[config.mk]
export PLATFORM = asap7
export DESIGN_NAME = seven_seg_scan_driver
export DESIGN_NICKNAME = d
export VERILOG_FILES = /design/src/rtl/seven_seg_scan_driver.sv
export SDC_FILE = /design/constraint.sdc
export NUM_CORES = 1
export LEC_CHECK = 0
export BUFFER_PORTS_ARGS = -buffer_cell BUFx2_ASAP7_75t_R
export CAP_MARGIN = 20
export CORE_UTILIZATION = 30
export CORNER = WC
export DETAILED_ROUTE_END_ITERATION = 10
export HOLD_SLACK_MARGIN = 2.0
export PLACE_DENSITY = 0.55
export SLEW_MARGIN = 5
export SYNTH_ARGS = -nofsm -noshare
export SYNTH_HDL_FRONTEND = slang
export SYNTH_SLANG_ARGS = --single-unit
[constraint.sdc]
# times in ps, capacitances in fF
create_clock -name clock -period 420 [get_ports clock]
set_input_delay 84 -clock clock [delete_from_list [all_inputs] [get_ports clock]]
set_output_delay 84 -clock clock [all_outputs]
set_load 3 [all_outputs]
[src/rtl/seven_seg_scan_driver.sv]
// Four-digit common-anode 7-segment scan driver.
// A prescaler divides the clock into digit slots, and a 2-bit index steps through the digits once per slot.
// Each slot starts with a few dark cycles so the previous digit does not ghost onto the next one.
// Leading zero digits can be blanked, unless a decimal point is lit on or above them.
// Every output is a flop, so no input has a combinational path to an output.
module seven_seg_scan_driver #(
    parameter int TICK_DIVISOR  = 100000,
    parameter int DEAD_CYCLES   = 16,
    parameter bit BLANK_LEADING = 1'b1
) (
    input  logic        clock,
    input  logic        reset,
    input  logic        enable,
    input  logic        loadValue,
    input  logic [15:0] valueIn,
    input  logic [3:0]  dpIn,
    output logic [3:0]  anodes,
    output logic [6:0]  segments,
    output logic        decimalPoint,
    output logic [1:0]  digitSelect,
    output logic        scanTick
);

    localparam int PW = (TICK_DIVISOR > 2) ? $clog2(TICK_DIVISOR) : 1;
    localparam logic [PW-1:0] PRESCALE_LAST = PW'(TICK_DIVISOR - 1);
    localparam logic [PW-1:0] DEAD_LIMIT    = PW'(DEAD_CYCLES);

    logic [PW-1:0] prescaler;
    logic [15:0]   shownValue;
    logic [3:0]    shownDp;

    logic [3:0]    nibble;
    logic [6:0]    glyph;
    logic [3:0]    digit_used;
    logic [3:0]    blank_vec;
    logic          digit_blank;
    logic          in_dead_time;

    // Select the nibble for the current digit and look up its active-low glyph (g..a).
    always_comb begin
        nibble = shownValue[{digitSelect, 2'b00} +: 4];
        glyph  = 7'b1111111;
        case (nibble)
            4'h0: glyph = 7'b1000000;
            4'h1: glyph = 7'b1111001;
            4'h2: glyph = 7'b0100100;
            4'h3: glyph = 7'b0110000;
            4'h4: glyph = 7'b0011001;
            4'h5: glyph = 7'b0010010;
            4'h6: glyph = 7'b0000010;
            4'h7: glyph = 7'b1111000;
            4'h8: glyph = 7'b0000000;
            4'h9: glyph = 7'b0010000;
            4'hA: glyph = 7'b0001000;
            4'hB: glyph = 7'b0000011;
            4'hC: glyph = 7'b1000110;
            4'hD: glyph = 7'b0100001;
            4'hE: glyph = 7'b0000110;
            4'hF: glyph = 7'b0001110;
            default: glyph = 7'b1111111;
        endcase
    end

    // A digit counts as leading-blank only if it and every digit to its left hold 0 with no DP lit.
    always_comb begin
        for (int i = 0; i < 4; i++) begin
            digit_used[i] = (|shownValue[4*i +: 4]) | shownDp[i];
        end
        blank_vec[3] = ~digit_used[3];
        blank_vec[2] = ~(digit_used[3] | digit_used[2]);
        blank_vec[1] = ~(digit_used[3] | digit_used[2] | digit_used[1]);
        blank_vec[0] = 1'b0;
        digit_blank  = BLANK_LEADING ? blank_vec[digitSelect] : 1'b0;
        in_dead_time = (prescaler < DEAD_LIMIT);
    end

    // Scan state: the prescaler, the digit index, the tick pulse and the latched display data.
    always_ff @(posedge clock) begin
        if (reset) begin
            prescaler   <= '0;
            digitSelect <= 2'd0;
            scanTick    <= 1'b0;
            shownValue  <= 16'h0000;
            shownDp     <= 4'b0000;
        end else begin
            scanTick <= 1'b0;
            if (loadValue) begin
                shownValue <= valueIn;
                shownDp    <= dpIn;
            end
            if (enable) begin
                if (prescaler == PRESCALE_LAST) begin
                    prescaler   <= '0;
                    digitSelect <= digitSelect + 2'd1;
                    scanTick    <= 1'b1;
                end else begin
                    prescaler <= prescaler + 1'b1;
                end
            end
        end
    end

    // Display outputs are registered from the state as it stands this cycle, so they lag the state by one clock.
    always_ff @(posedge clock) begin
        if (reset) begin
            anodes       <= 4'b1111;
            segments     <= 7'b1111111;
            decimalPoint <= 1'b1;
        end else begin
            segments     <= glyph;
            decimalPoint <= ~shownDp[digitSelect];
            if (!enable || in_dead_time || digit_blank) begin
                anodes <= 4'b1111;
            end else begin
                anodes <= ~(4'b0001 << digitSelect);
            end
        end
    end

endmodule

# == Word-level counts from Yosys, hierarchy flattened ==
# Memory sizes are Yosys's and may differ from the RTL's. A register that Yosys moved wholly into a read port is not among the register bits.
# Index checks and enable logic that the tools add are counted.
# classes
add_sub_neg,2
magnitude_cmp,2
eq_ne,1
shift,2
muxes,6
n_bitwise,11
n_reduce_logical,9
# ops
operator,count
17-bit by 1-bit adder with 17-bit output (second input constant),1
17-bit equality test (second input constant),1
17-bit by 5-bit less-than comparator with 1-bit output (second input constant),1
17-bit two-way mux,1
16-bit by 5-bit variable part select with 4-bit output,1
4-bit OR reduction,3
1-bit inverter,5
1-bit bitwise OR,5
1-bit binary-select mux with 2-bit select,2
4-bit inverter,1
2-bit OR reduction,2
1-bit by 2-bit left shift with 4-bit output (first input constant),1
2-bit by 3-bit less-than comparator with 1-bit output (second input constant),1
1-bit two-way mux,3
2-bit by 1-bit adder with 2-bit output (second input constant),1
1-bit logical OR,2
2-bit AND reduction,1
1-bit zero test,1
# word_totals
reg_bits,45
romBits,112
inputBits,24
output_inout_bits,15
word_cells,41
memories,1
# memory_table
name,words,word_bits,read_ports,rd_clocked_by_memory_dff,wr,line,source
(no name shown),16,7,1,1,0,43,case (nibble)

# == Depth between registers and ports, before layout ==
# Gate-level depths: netlist of run 1.
# depth
ltp_word,9
ltp_mapped,7
depth_no_buf,5

# == Worst setup path before layout of run 1 ==
# No wires, ideal clock.
# synth_path
kind,flip-flop to flip-flop
startpoint,reg prescaler[1]
endpoint,reg prescaler[10]
setup_time_ps,27.5
arrival_time_ps,402.9
required_ps,392.5
path_slack_ps,-10.4
path_stages_with_launch,7
n_path_buf,1
synth_period_minus_slack_ps,430.4
path_cell_list,DFFHQNx1 > OR2x2 > OR5x1 > BUFx6f > OR5x1 > XOR2x2 > AND2x4
# synth_via
elab_chain_cells,2
word_cells_on_any_way,3
cone_classes,1 x add/sub; 1 x eq/ne; 1 x mux
# synth_rtl
element,line,source
"start, declared",28,logic [PW-1:0] prescaler;
"start signal, assigned",97,prescaler <= prescaler + 1'b1;
17-bit by 1-bit adder with 17-bit output or 17-bit equality test (tied branches),"97, 92",
17-bit two-way mux (*),92,if (prescaler == PRESCALE_LAST) begin
# Mark *: on every way between the ends. The rest lies on a longest branch, timed or not.
# A chain may end at the register's enable or synchronous reset.

# == Final worst setup path of run 1 ==
# layout_path
startpoint,reg prescaler[1]
endpoint,reg digitSelect[1]
# layout_via
elab_chain_cells,2
# layout_rtl
element,line,source
17-bit equality test,92,
2-bit AND reduction (no line),n/a,
"end signal, assigned",94,digitSelect <= digitSelect + 2'd1;
"end, declared",20,"output logic [1:0] digitSelect,"
# No other way between the ends.

==> results of run 1 <==
[final timing paths]
| kind | end | slack (ps) | cells past startpoint |
|---|---|---|---|
| hold reg to reg | prescaler[11]$_SDFFE_PP0P_ | 104 | 2 |
| hold / removal | shownValue[13]$_SDFFE_PP0P_ | 42 | 2 |
| setup reg to reg | digitSelect[1]$_SDFFE_PP0P_ | 3 | 6 |
| setup / recovery | digitSelect[1]$_SDFFE_PP0P_ | 3 | 6 |
[cell type report]
class	count	area, µm²
fillers	605	85.5
multi-input cells	185	20.3
flip-flops and latches	52	15.2
repair buffers	59	4.48
well taps	84	2.45
inverters	24	1.11
clock buffers	7	0.787
clock inverters	1	0.0729
[placed cells by master, fill, tap and decap left out, types with 3 or more instances in the layout]
master | synthesis | layout
BUFx2 | 33 | 56
DFFHQNx1 | 52 | 52
NAND2x1 | 36 | 36
OA211x2 | 28 | 28
INVx1 | 22 | 21
AND2x2 | 18 | 18
AND3x1 | 17 | 17
OR3x1 | 14 | 14
OAI21x1 | 10 | 10
OR4x1 | 9 | 9
AO211x2 | 6 | 6
AO221x1 | 5 | 5
OR2x2 | 5 | 5
XOR2x2 | 5 | 5
BUFx4 | 0 | 5
NOR2x1 | 4 | 4
AOI211x1 | 4 | 4
AND4x1 | 4 | 4
XNOR2x1 | 3 | 3
OR5x1 | 3 | 3
[Yosys cell counts, drive strengths merged, types with 5 or more instances]
| cell | instances | area [µm²] |
|---|---|---|
| OAI21 | 10 | 1.17 |
| XOR2 | 5 | 0.802 |
| AND2 | 19 | 1.72 |
| BUF | 38 | 3.02 |
| OR2 | 5 | 0.437 |
| NAND2 | 36 | 3.15 |
| AO221 | 5 | 0.729 |
| DFFHQN | 52 | 15.2 |
| OR3 | 14 | 1.22 |
| NOR2 | 5 | 0.496 |
| INV | 24 | 1.09 |
| AO211 | 6 | 1.40 |
| AND3 | 19 | 1.69 |
| OR4 | 11 | 1.15 |
| OA211 | 28 | 3.27 |
[flip-flops by register name, indices dropped and copies added (netlist names)]
register	cells
prescaler	17
shownValue	16
segments	7
anodes	4
shownDp	4
digitSelect	2
decimalPoint	1
scanTick	1
[report_power, final]
| part | total, µW | switching, µW | internal, µW |
|---|---|---|---|
| Sequential | 124 | 3.68 | 120 |
| Clock | 63.0 | 35.6 | 27.3 |
| Combinational | 33.0 | 15.2 | 17.5 |
| Total | 220 | 54.5 | 165 |
[routing by layer]
| metal | track usage, % | wire [µm] | vias to the layer above |
|---|---|---|---|
| M1 | - | - | 1073 |
| M2 | 11.4 | 307 | 1320 |
| M3 | 7.98 | 289 | 102 |
| M4 | 2.03 | 55 | 14 |
| M5 | 1.43 | 15 | 0 |
| M6 | 0 | 0 | 0 |
| M7 | 0 | 0 | - |
[worst reg2reg max path: stages (launching register included)]
cell and delay (ps):
DFFHQNx1 86, OR2x2 42, OR5x1 98, BUFx3 50, OR4x2 74, XNOR2x1 20
AND2x2 31
[cells by family (layout without fill, tap and decap cells)]
| family | after synthesis | count (layout) | share of synthesized area (%) |
|---|---|---|---|
| simple gates | 119 | 119 | 27.8 |
| flops | 52 | 52 | 38.4 |
| xor+xnor | 9 | 9 | 3.76 |
| buf+inv | 62 | 91 | 10.4 |
| compound gates | 56 | 56 | 19.3 |
| fa+ha+maj | 1 | 1 | 0.332 |
[repair_timing]
action | CTS | global route
pin swaps | 4 | 2
resized for setup | 1 | 0
setup buffers | 1 | 2
endpoints found under the setup margin | 2 | 11
gates cloned | 0 | 0
[metrics by stage]
stage | hold WS, ps | utilization (%)
finish | 42.1 | 34.1
global route | 35.2 | 34.1
CTS | 40.0 | 34.0
detailed placement | 104 | 33.3
global placement | 103 | 33.3
floorplan | 93.1 | -
==> flow_summary_export.csv, run 1 <==
group,metric,value,unit
synth,avgSynthCellArea,0.132,µm²
cells_and_area,antenna_cells,0,
clocking,clock_latency,86,ps
sta,min_period,417,ps
sta,tns,0,ps
sta,hold_viol,0,
sta,finalCritPeriodShare,99.3,%
route,wl_per_cell,1.62,µm
sta,relSlewSlack,64.7,%
grt,grt.overflow.total,0,
grt,grt_pass1_wl,1.09,mm
route,drt-initial-drc-count,44,
grt,grtUsageTotal,4.64,%
synth,syn-instance-count,299,
cells_and_area,syn_to_final_growth,12.1,%
floorplan,dieArea,182,µm²
clocking,root_buffer,"BUFx4",
critical_path,r2r-start,"prescaler[1]$_SDFFE_PP0P_",
critical_path,critPathBufInv,1,
route,vias,2509,
synth,syn_nets,323,
pwr,ir_worst_vdd,1380,µV
critical_path,worstSetupPathType,"flip-flop to flip-flop",
floorplan,core.rowCount,42,
sta,slew_violations,0,
critical_path,worst-path-max-fanout,8,
critical_path,crit_path_start,"prescaler[1]$_SDFFE_PP0P_",
pwr,leakagePower,0.524,µW
outcome,status,"finished, final reports clean",
sta,setup_viol,0,
critical_path,slowest_delay,98,ps
pwr,p_per_area,4960,mW/mm²
route,drc,0,
critical_path,cp.arrival,485,ps
floorplan,fp.dieH,13.5,µm
synth,synth_ff_type,"DFFHQNx1",
sta,max_freq,2400,MHz
floorplan,ioPinCount,39,
synth,ys_warn_count,1,
placement,hpwl,517,µm
floorplan,core,130,µm²
critical_path,crit_family,"simple AND/OR/NAND/NOR gates",
placement,gp_congestion,0.542,
sta,grt_setup_unrepaired,"true",
synth,synth.distinct_cells,35,
sta,worst_pin_slew,113,ps
flow_run,maxCapViolations,0,
grt,grt_max_degree,25,
clocking,clk_pin_slew,42,ps
critical_path,worstPathCellList,"OR2x2 -> OR5x1 -> BUFx3 -> OR4x2 -> XNOR2x1 -> AND2x2",
synth,synth.cell_area,39.5,µm²
sta,clock_skew,6.57,ps
floorplan,initial_core_util,30.4,%
placement,placed_cells,401,
synth,synth-async-reset-ratio,0,%
route,totalWireLength,667,µm
clocking,cts_tree,"built",
placement,port-buffer-count,38,
clocking,cts_max_level,2,
critical_path,crit_required,488,ps
hold_path,min_from,"valueIn[13]",
clocking,clock-sinks,52,
cells_and_area,final_cell_area,44.3,µm²
cells_and_area,stdcell_count,412,
pwr,finalPower,220,µW
synth,synth.yosys.seq_area_share,38.4,%
route,final_antenna_net_count,0,
route,first_pass_iters,2,
sta,finalWorstSetupSlack,3.04,ps
clocking,cts_made_buffers,5,
hold_path,hold_class,"input port to flip-flop",
clocking,holdBufCountCts,0,
critical_path,end_kind,"flip-flop",
grt,grt_pass1_vias,2312,
route,vias_per_cell,6.09,
clocking,clockBufferDepth,2,
placement,pre_cts_slack,-11.6,ps
placement,dpl-instance-area,43.2,µm²
critical_path,crit_slowest_cell,"OR5x1",
cells_and_area,drive_gt1_share,43.3,%
critical_path,worstSetupStartpointType,"flip-flop",
synth,ys_ff_latch,52,
cells_and_area,num-nets-final,351,
floorplan,die-width,13.5,µm
Power figures use the tool's default switching activity.
==> inputs of run 2 (changes only) <==
--- a/config.mk
+++ b/config.mk
@@ -7,11 +7,13 @@
 export LEC_CHECK = 0
 export BUFFER_PORTS_ARGS = -buffer_cell BUFx2_ASAP7_75t_R
 export CAP_MARGIN = 20
-export CORE_UTILIZATION = 30
+export CORE_UTILIZATION = 45
 export CORNER = WC
+export CTS_CLUSTER_SIZE = 40
 export DETAILED_ROUTE_END_ITERATION = 10
 export HOLD_SLACK_MARGIN = 2.0
-export PLACE_DENSITY = 0.55
+export PLACE_DENSITY = 0.74
+export RECOVER_POWER = 25
 export SLEW_MARGIN = 5
 export SYNTH_ARGS = -nofsm -noshare
 export SYNTH_HDL_FRONTEND = slang
==> run 2 against run 1 <==
The run now ends with setup timing unresolved. Non-clock buffer count grew 4. Cell area decreased by 0.56%. Register-to-register slack worse by 5 ps. Sequential cell count unchanged. Critical path depth is 1 lower. Worst hold slack got worse by 8.7 ps. Maximum frequency fell by 1.1%. Critical endpoint is now prescaler[10]$_SDFFE_PP0P_. Highest routed layer unchanged.
==> flow_summary_export.csv, run 2 (same netlist as run 1, synthesis figures left out) <==
group,metric,value,unit
grt,grt_pass1_vias,2417,
critical_path,crit_slowest_cell,"DFFHQNx1",
critical_path,critPathBufInv,0,
sta,max_freq,2370,MHz
grt,grt_pass1_wl,1.02,mm
sta,clock_skew,10.8,ps
cells_and_area,top_regs,"prescaler: 17 flops, shownValue: 16 flops, segments: 7 flops",
cells_and_area,largest_register,"prescaler",
pwr,ir_worst_vdd,1670,µV
grt,grtUsageTotal,6.06,%
grt,grt_max_degree,24,
clocking,clock_latency,86,ps
placement,pre_cts_slack,-10.5,ps
route,final_antenna_net_count,0,
placement,hpwl,476,µm
clocking,clock-sinks,52,
sta,min_period,422,ps
cells_and_area,drive_gt1_share,44.6,%
route,totalWireLength,612,µm
sta,finalWorstSetupSlack,-1.62,ps
floorplan,fp.dieH,11.4,µm
floorplan,initial_core_util,46.1,%
placement,port-buffer-count,38,
critical_path,cp.arrival,489,ps
floorplan,core,85.8,µm²
clocking,cts_tree,"built",
grt,grt.overflow.total,0,
clocking,cts_made_buffers,5,
pwr,leakagePower,0.528,µW
hold_path,holdPathEnd,"shownValue[13]$_SDFFE_PP0P_",
clocking,clockBufferDepth,2,
critical_path,r2r_slack,-2,ps
critical_path,r2r-start,"prescaler[1]$_SDFFE_PP0P_",
cells_and_area,final_util,51.4,%
sta,relSlewSlack,63.6,%
clocking,cts_max_level,2,
sta,finalCritPeriodShare,100,%
cells_and_area,antenna_cells,0,
cells_and_area,fill_cells,467,
pwr,p_per_area,4750,mW/mm²
sta,worst_pin_slew,116,ps
critical_path,crit_required,487,ps
critical_path,worstSetupPathType,"flip-flop to flip-flop",
critical_path,r2r-end,"prescaler[10]$_SDFFE_PP0P_",
cells_and_area,final_common_cell,"BUFx2",
hold_path,hold_depth,2,
floorplan,ioPinCount,39,
flow_run,maxCapViolations,0,
clocking,clk_pin_slew,71,ps
sta,setup_viol,1,
hold_path,min_from,"valueIn[13]",
clocking,root_buffer,"BUFx2",
outcome,status,"finished with violations",
sta,hold_viol,0,
floorplan,core.rowCount,34,
critical_path,worstPathCellList,"OR2x2 -> OR5x1 -> OR5x1 -> XOR2x2 -> AND2x4",
route,vias_per_cell,6.43,
critical_path,reg2reg_depth,5,
sta,grt_setup_unrepaired,"true",
placement,gp_congestion,0.540,
outcome,failed_checks,"setup timing",
route,vias,2570,
route,first_pass_iters,2,
cells_and_area,syn_to_final_growth,11.5,%
critical_path,end_kind,"flip-flop",
cells_and_area,num-nets-final,355,
cells_and_area,largest_reg_flops,17,
route,drt-initial-drc-count,75,
floorplan,die-width,11.4,µm
route,drc,0,
critical_path,worst-path-max-fanout,8,
critical_path,crit_family,"simple AND/OR/NAND/NOR gates",
hold_path,hold_class,"input port to flip-flop",
cells_and_area,final_cell_mix,"BUFx2 (64), DFFHQNx1 (52), NAND2x1 (35)",
route,wl_per_cell,1.53,µm
sta,slew_violations,0,
critical_path,path_common_cell,"OR5x1",
critical_path,worstSetupStartpointType,"flip-flop",
critical_path,slowest_delay,95,ps
floorplan,dieArea,129,µm²
[run 2: changes by cell type in the layout (fill, tap and decap cells not counted)]
cell	delta
BUFx4f	+2
BUFx10	-1
NAND2x1	-1
NOR2x2	+1
BUFx2	+8
BUFx4	-5
NAND2x2	+1
NOR2x1	-1
[run 2: report_power, final]
group | internal [µW] | total, µW | switching (µW) | leakage [µW]
Clock | 17.2 | 52.3 | 35.0 | 0.00955
Sequential | 120 | 124 | 3.70 | 0.147
Combinational | 17.8 | 33.4 | 15.3 | 0.371
Total | 155 | 209 | 54.0 | 0.528
[run 2: how the worst max path moves through the flow]
stage / start / cells after the start / slack (ps) / to
2_1_floorplan: prescaler[1]$_SDFFE_PP0P_ / 6 / -2 / prescaler[10]$_SDFFE_PP0P_
3_3_place_gp: enable / 7 / -9 / digitSelect[1]$_SDFFE_PP0P_
3_5_place_dp: enable / 7 / -11 / digitSelect[1]$_SDFFE_PP0P_
4_1_cts: prescaler[1]$_SDFFE_PP0P_ / 5 / 0.3 / prescaler[10]$_SDFFE_PP0P_
5_1_grt: prescaler[1]$_SDFFE_PP0P_ / 5 / -11 / prescaler[10]$_SDFFE_PP0P_
6_report: prescaler[1]$_SDFFE_PP0P_ / 5 / -2 / prescaler[10]$_SDFFE_PP0P_
[run 2: repair_timing]
action | in CTS | in global routing
pin swaps | 1 | 8
resized for setup | 2 | 2
setup endpoints to repair | 11 | 15
setup buffers | 0 | 5
hold buffers | 0 | 0
[run 2: through the flow]
step                hold slack [ps]  cell area [µm²]  TNS [ps]  instances  total power (µW)
floorplan                      93.1             39.5     -2.18        299               157
global placement                107             42.9     -16.1        387               161
detailed placement              107             42.9     -35.3        387               162
CTS                            31.0             43.6         0        395               210
global route                   24.0             44.1     -60.4        400               216
finish                         33.4             44.1     -1.62        400               210
[run 2: per-layer routing]
metal	vias to the layer above	GRT usage, %	routed length [µm]
M4	14	3.00	56
M2	1365	13.2	251
M3	110	12.0	290
M7	-	0	0
M6	0	0	0
M5	0	1.42	13
M1	1081	-	-
[run 2: final cells by class]
type,instances,area (µm²),area share (%)
Multi-Input combinational cell,185,20.4,46.2
Inverter,24,1.11,2.51
Tap cell,68,1.98,4.50
Clock buffer,7,0.598,1.36
Timing Repair Buffer,63,4.77,10.8
Sequential cell,52,15.2,34.4
Clock inverter,1,0.0729,0.165
[run 2: worst reg2reg max path: stages, from the launching register on]
cell      delay [ps]
DFFHQNx1          95
OR2x2             42
OR5x1             93
OR5x1             90
XOR2x2            56
AND2x4            27
==> inputs of run 3 (changes only) <==
--- a/config.mk
+++ b/config.mk
@@ -11,6 +11,7 @@
 export CORNER = WC
 export CTS_CLUSTER_SIZE = 40
 export DETAILED_ROUTE_END_ITERATION = 10
+export GPL_TIMING_DRIVEN = 0
 export HOLD_SLACK_MARGIN = 2.0
 export PLACE_DENSITY = 0.74
 export RECOVER_POWER = 25
==> run 3 against run 2 <==
The run still ends with setup timing unresolved. Sequential power is essentially flat. Cell area grew 5.5%. Combinational power is 8.7% higher.
==> flow_summary_export.csv, run 3 (same netlist as run 1, synthesis figures left out) <==
group,metric,value,unit
clocking,cts_made_buffers,5,
pwr,switching_share,26.7,%
pwr,ir_worst_vdd,1450,µV
critical_path,worstSetupStartpointType,"flip-flop",
hold_path,min_from,"reset",
clocking,root_buffer,"BUFx2",
sta,max_freq,2360,MHz
route,drt-m2-wl,261,µm
cells_and_area,final_cell_mix,"BUFx2 (83), DFFHQNx1 (52), NAND2x1 (36)",
floorplan,core.rowCount,34,
sta,setup_viol,1,
grt,grt_pass1_vias,2537,
critical_path,crit_path_start,"prescaler[1]$_SDFFE_PP0P_",
grt,grt_pass1_wl,1.11,mm
placement,placed_cells,405,
hold_path,hold_class,"input port to flip-flop",
route,totalWireLength,643,µm
cells_and_area,final_common_cell,"BUFx2",
route,first_pass_iters,4,
sta,relSlewSlack,69.6,%
route,drt-initial-drc-count,65,
cells_and_area,num-nets-final,381,
floorplan,die-width,11.4,µm
floorplan,ioPinCount,39,
floorplan,core,85.8,µm²
cells_and_area,stdcell_count,426,
outcome,status,"finished with violations",
critical_path,path_common_cell,"OR5x1",
pwr,internal-power,155,µW
cells_and_area,top_regs,"prescaler: 17 flops, shownValue: 16 flops, segments: 7 flops",
clocking,clockBufferDepth,2,
clocking,cts_max_level,2,
floorplan,dieArea,129,µm²
pwr,p_per_area,4580,mW/mm²
cells_and_area,largest_reg_flops,17,
cells_and_area,syn_to_final_growth,17.6,%
clocking,clk_pin_slew,78,ps
critical_path,cp.arrival,497,ps
critical_path,r2r-start,"prescaler[1]$_SDFFE_PP0P_",
grt,grt_max_degree,17,
critical_path,end_kind,"flip-flop",
sta,worst_pin_slew,97.3,ps
critical_path,worstPathCellList,"OR2x2 -> OR5x1 -> BUFx6f -> OR5x1 -> XOR2x2 -> AND2x4",
cells_and_area,final_util,54.2,%
pwr,seq_power_share,58.4,%
placement,gp_congestion,0.519,
floorplan,initial_core_util,46.1,%
grt,grtUsageTotal,6.60,%
outcome,failed_checks,"setup timing",
critical_path,crit_required,493,ps
sta,clock_skew,11.7,ps
critical_path,crit_slowest_cell,"DFFHQNx1",
route,vias,2685,
sta,min_period,424,ps
route,final_antenna_net_count,0,
cells_and_area,drive_gt1_share,48.3,%
sta,hold_viol,0,
pwr,p_sw,56.8,µW
sta,slew_violations,0,
route,wl_m4,62,µm
placement,pre_cts_slack,-34.3,ps
critical_path,worstSetupPathType,"flip-flop to flip-flop",
critical_path,slowest_delay,94,ps
placement,hpwl,500,µm
route,wl_per_cell,1.51,µm
pwr,finalPower,213,µW
placement,port-buffer-count,38,
pwr,power.share.clock,24.6,%
sta,grt_setup_unrepaired,"true",
clocking,clock_latency,90,ps
cells_and_area,largest_register,"prescaler",
pwr,leakagePower,0.598,µW
floorplan,fp.dieH,11.4,µm
critical_path,worst-path-max-fanout,7,
clocking,cts_tree,"built",
grt,grt.overflow.total,0,
cells_and_area,antenna_cells,0,
sta,finalCritPeriodShare,101,%
flow_run,maxCapViolations,0,
pwr,combPwrFrac,17.1,%
clocking,clock-sinks,52,
sta,finalWorstSetupSlack,-4.44,ps
route,drc,0,
route,wl_m3,304,µm
route,vias_per_cell,6.30,
## run 3: changes by cell type in the layout (fill, tap and decap cells not counted), sizes merged
cell	change
BUF	+25
INV	+1
## run 3: repair_timing
action | CTS | global route
hold buffers | 0 | 0
pin swaps | 6 | 10
setup buffers | 11 | 4
gates resized for setup | 6 | 7
endpoints found under the setup margin | 11 | 19
## run 3: worst max-delay path: cells and delay by family (launching register included)
family	cells	cell delay [ps]
DFF	1	94
and+or+nand+nor	4	222
xor gates and xnor gates	1	56
buffers and inverters	1	36
## run 3: per-stage QoR
stage / hold slack [ps] / setup TNS [ps] / instance area, µm²
3_5_place_dp: 98.7 / -124 / 44.3
3_3_place_gp: 95.7 / -113 / 44.3
4_1_cts: 43.8 / -11.7 / 46.0
6_report: 48.0 / -4.44 / 46.5
2_1_floorplan: 93.1 / -2.18 / 39.5
5_1_grt: 40.5 / -96.8 / 46.5
## run 3: metal layers
metal / GRT usage (%) / part of all wire [%] / up-vias
M2: 14.7 / 41 / 1410
M4: 2.97 / 9.6 / 20
M7: 0 / 0 / -
M3: 12.9 / 47 / 122
M6: 0 / 0 / 0
M5: 1.62 / 2.5 / 0
M1: - / - / 1133
## run 3: final timing paths
path / endpoint / slack, ps / cells after the start
setup / recovery: prescaler[10]$_SDFFE_PP0P_ / -4 / 6
hold / removal: prescaler[13]$_SDFFE_PP0P_ / 48 / 3
setup reg to reg: prescaler[10]$_SDFFE_PP0P_ / -4 / 6
hold reg to reg: prescaler[4]$_SDFFE_PP0P_ / 104 / 2
## run 3: layout make-up
cell class,count,area (µm²)
sequential,52,15.2
clock inverter,2,0.175
inverter,24,1.11
multi-input combinational,185,20.4
buffer,36,3.11
tap,68,1.98
clock buffer,6,0.481
timing repair buffer,53,4.07
fill,467,39.3
## run 3: power by group through the flow
| stage | clock network (µW) | registers (µW) | logic, µW |
|---|---|---|---|
| finish | 52.3 | 124 | 36.3 |
| global placement | 0 | 129 | 35.3 |
| detailed placement | 0 | 129 | 35.8 |
| CTS | 53.5 | 124 | 36.6 |
| global route | 57.1 | 125 | 38.3 |
| floorplan | 0 | 128 | 28.7 |
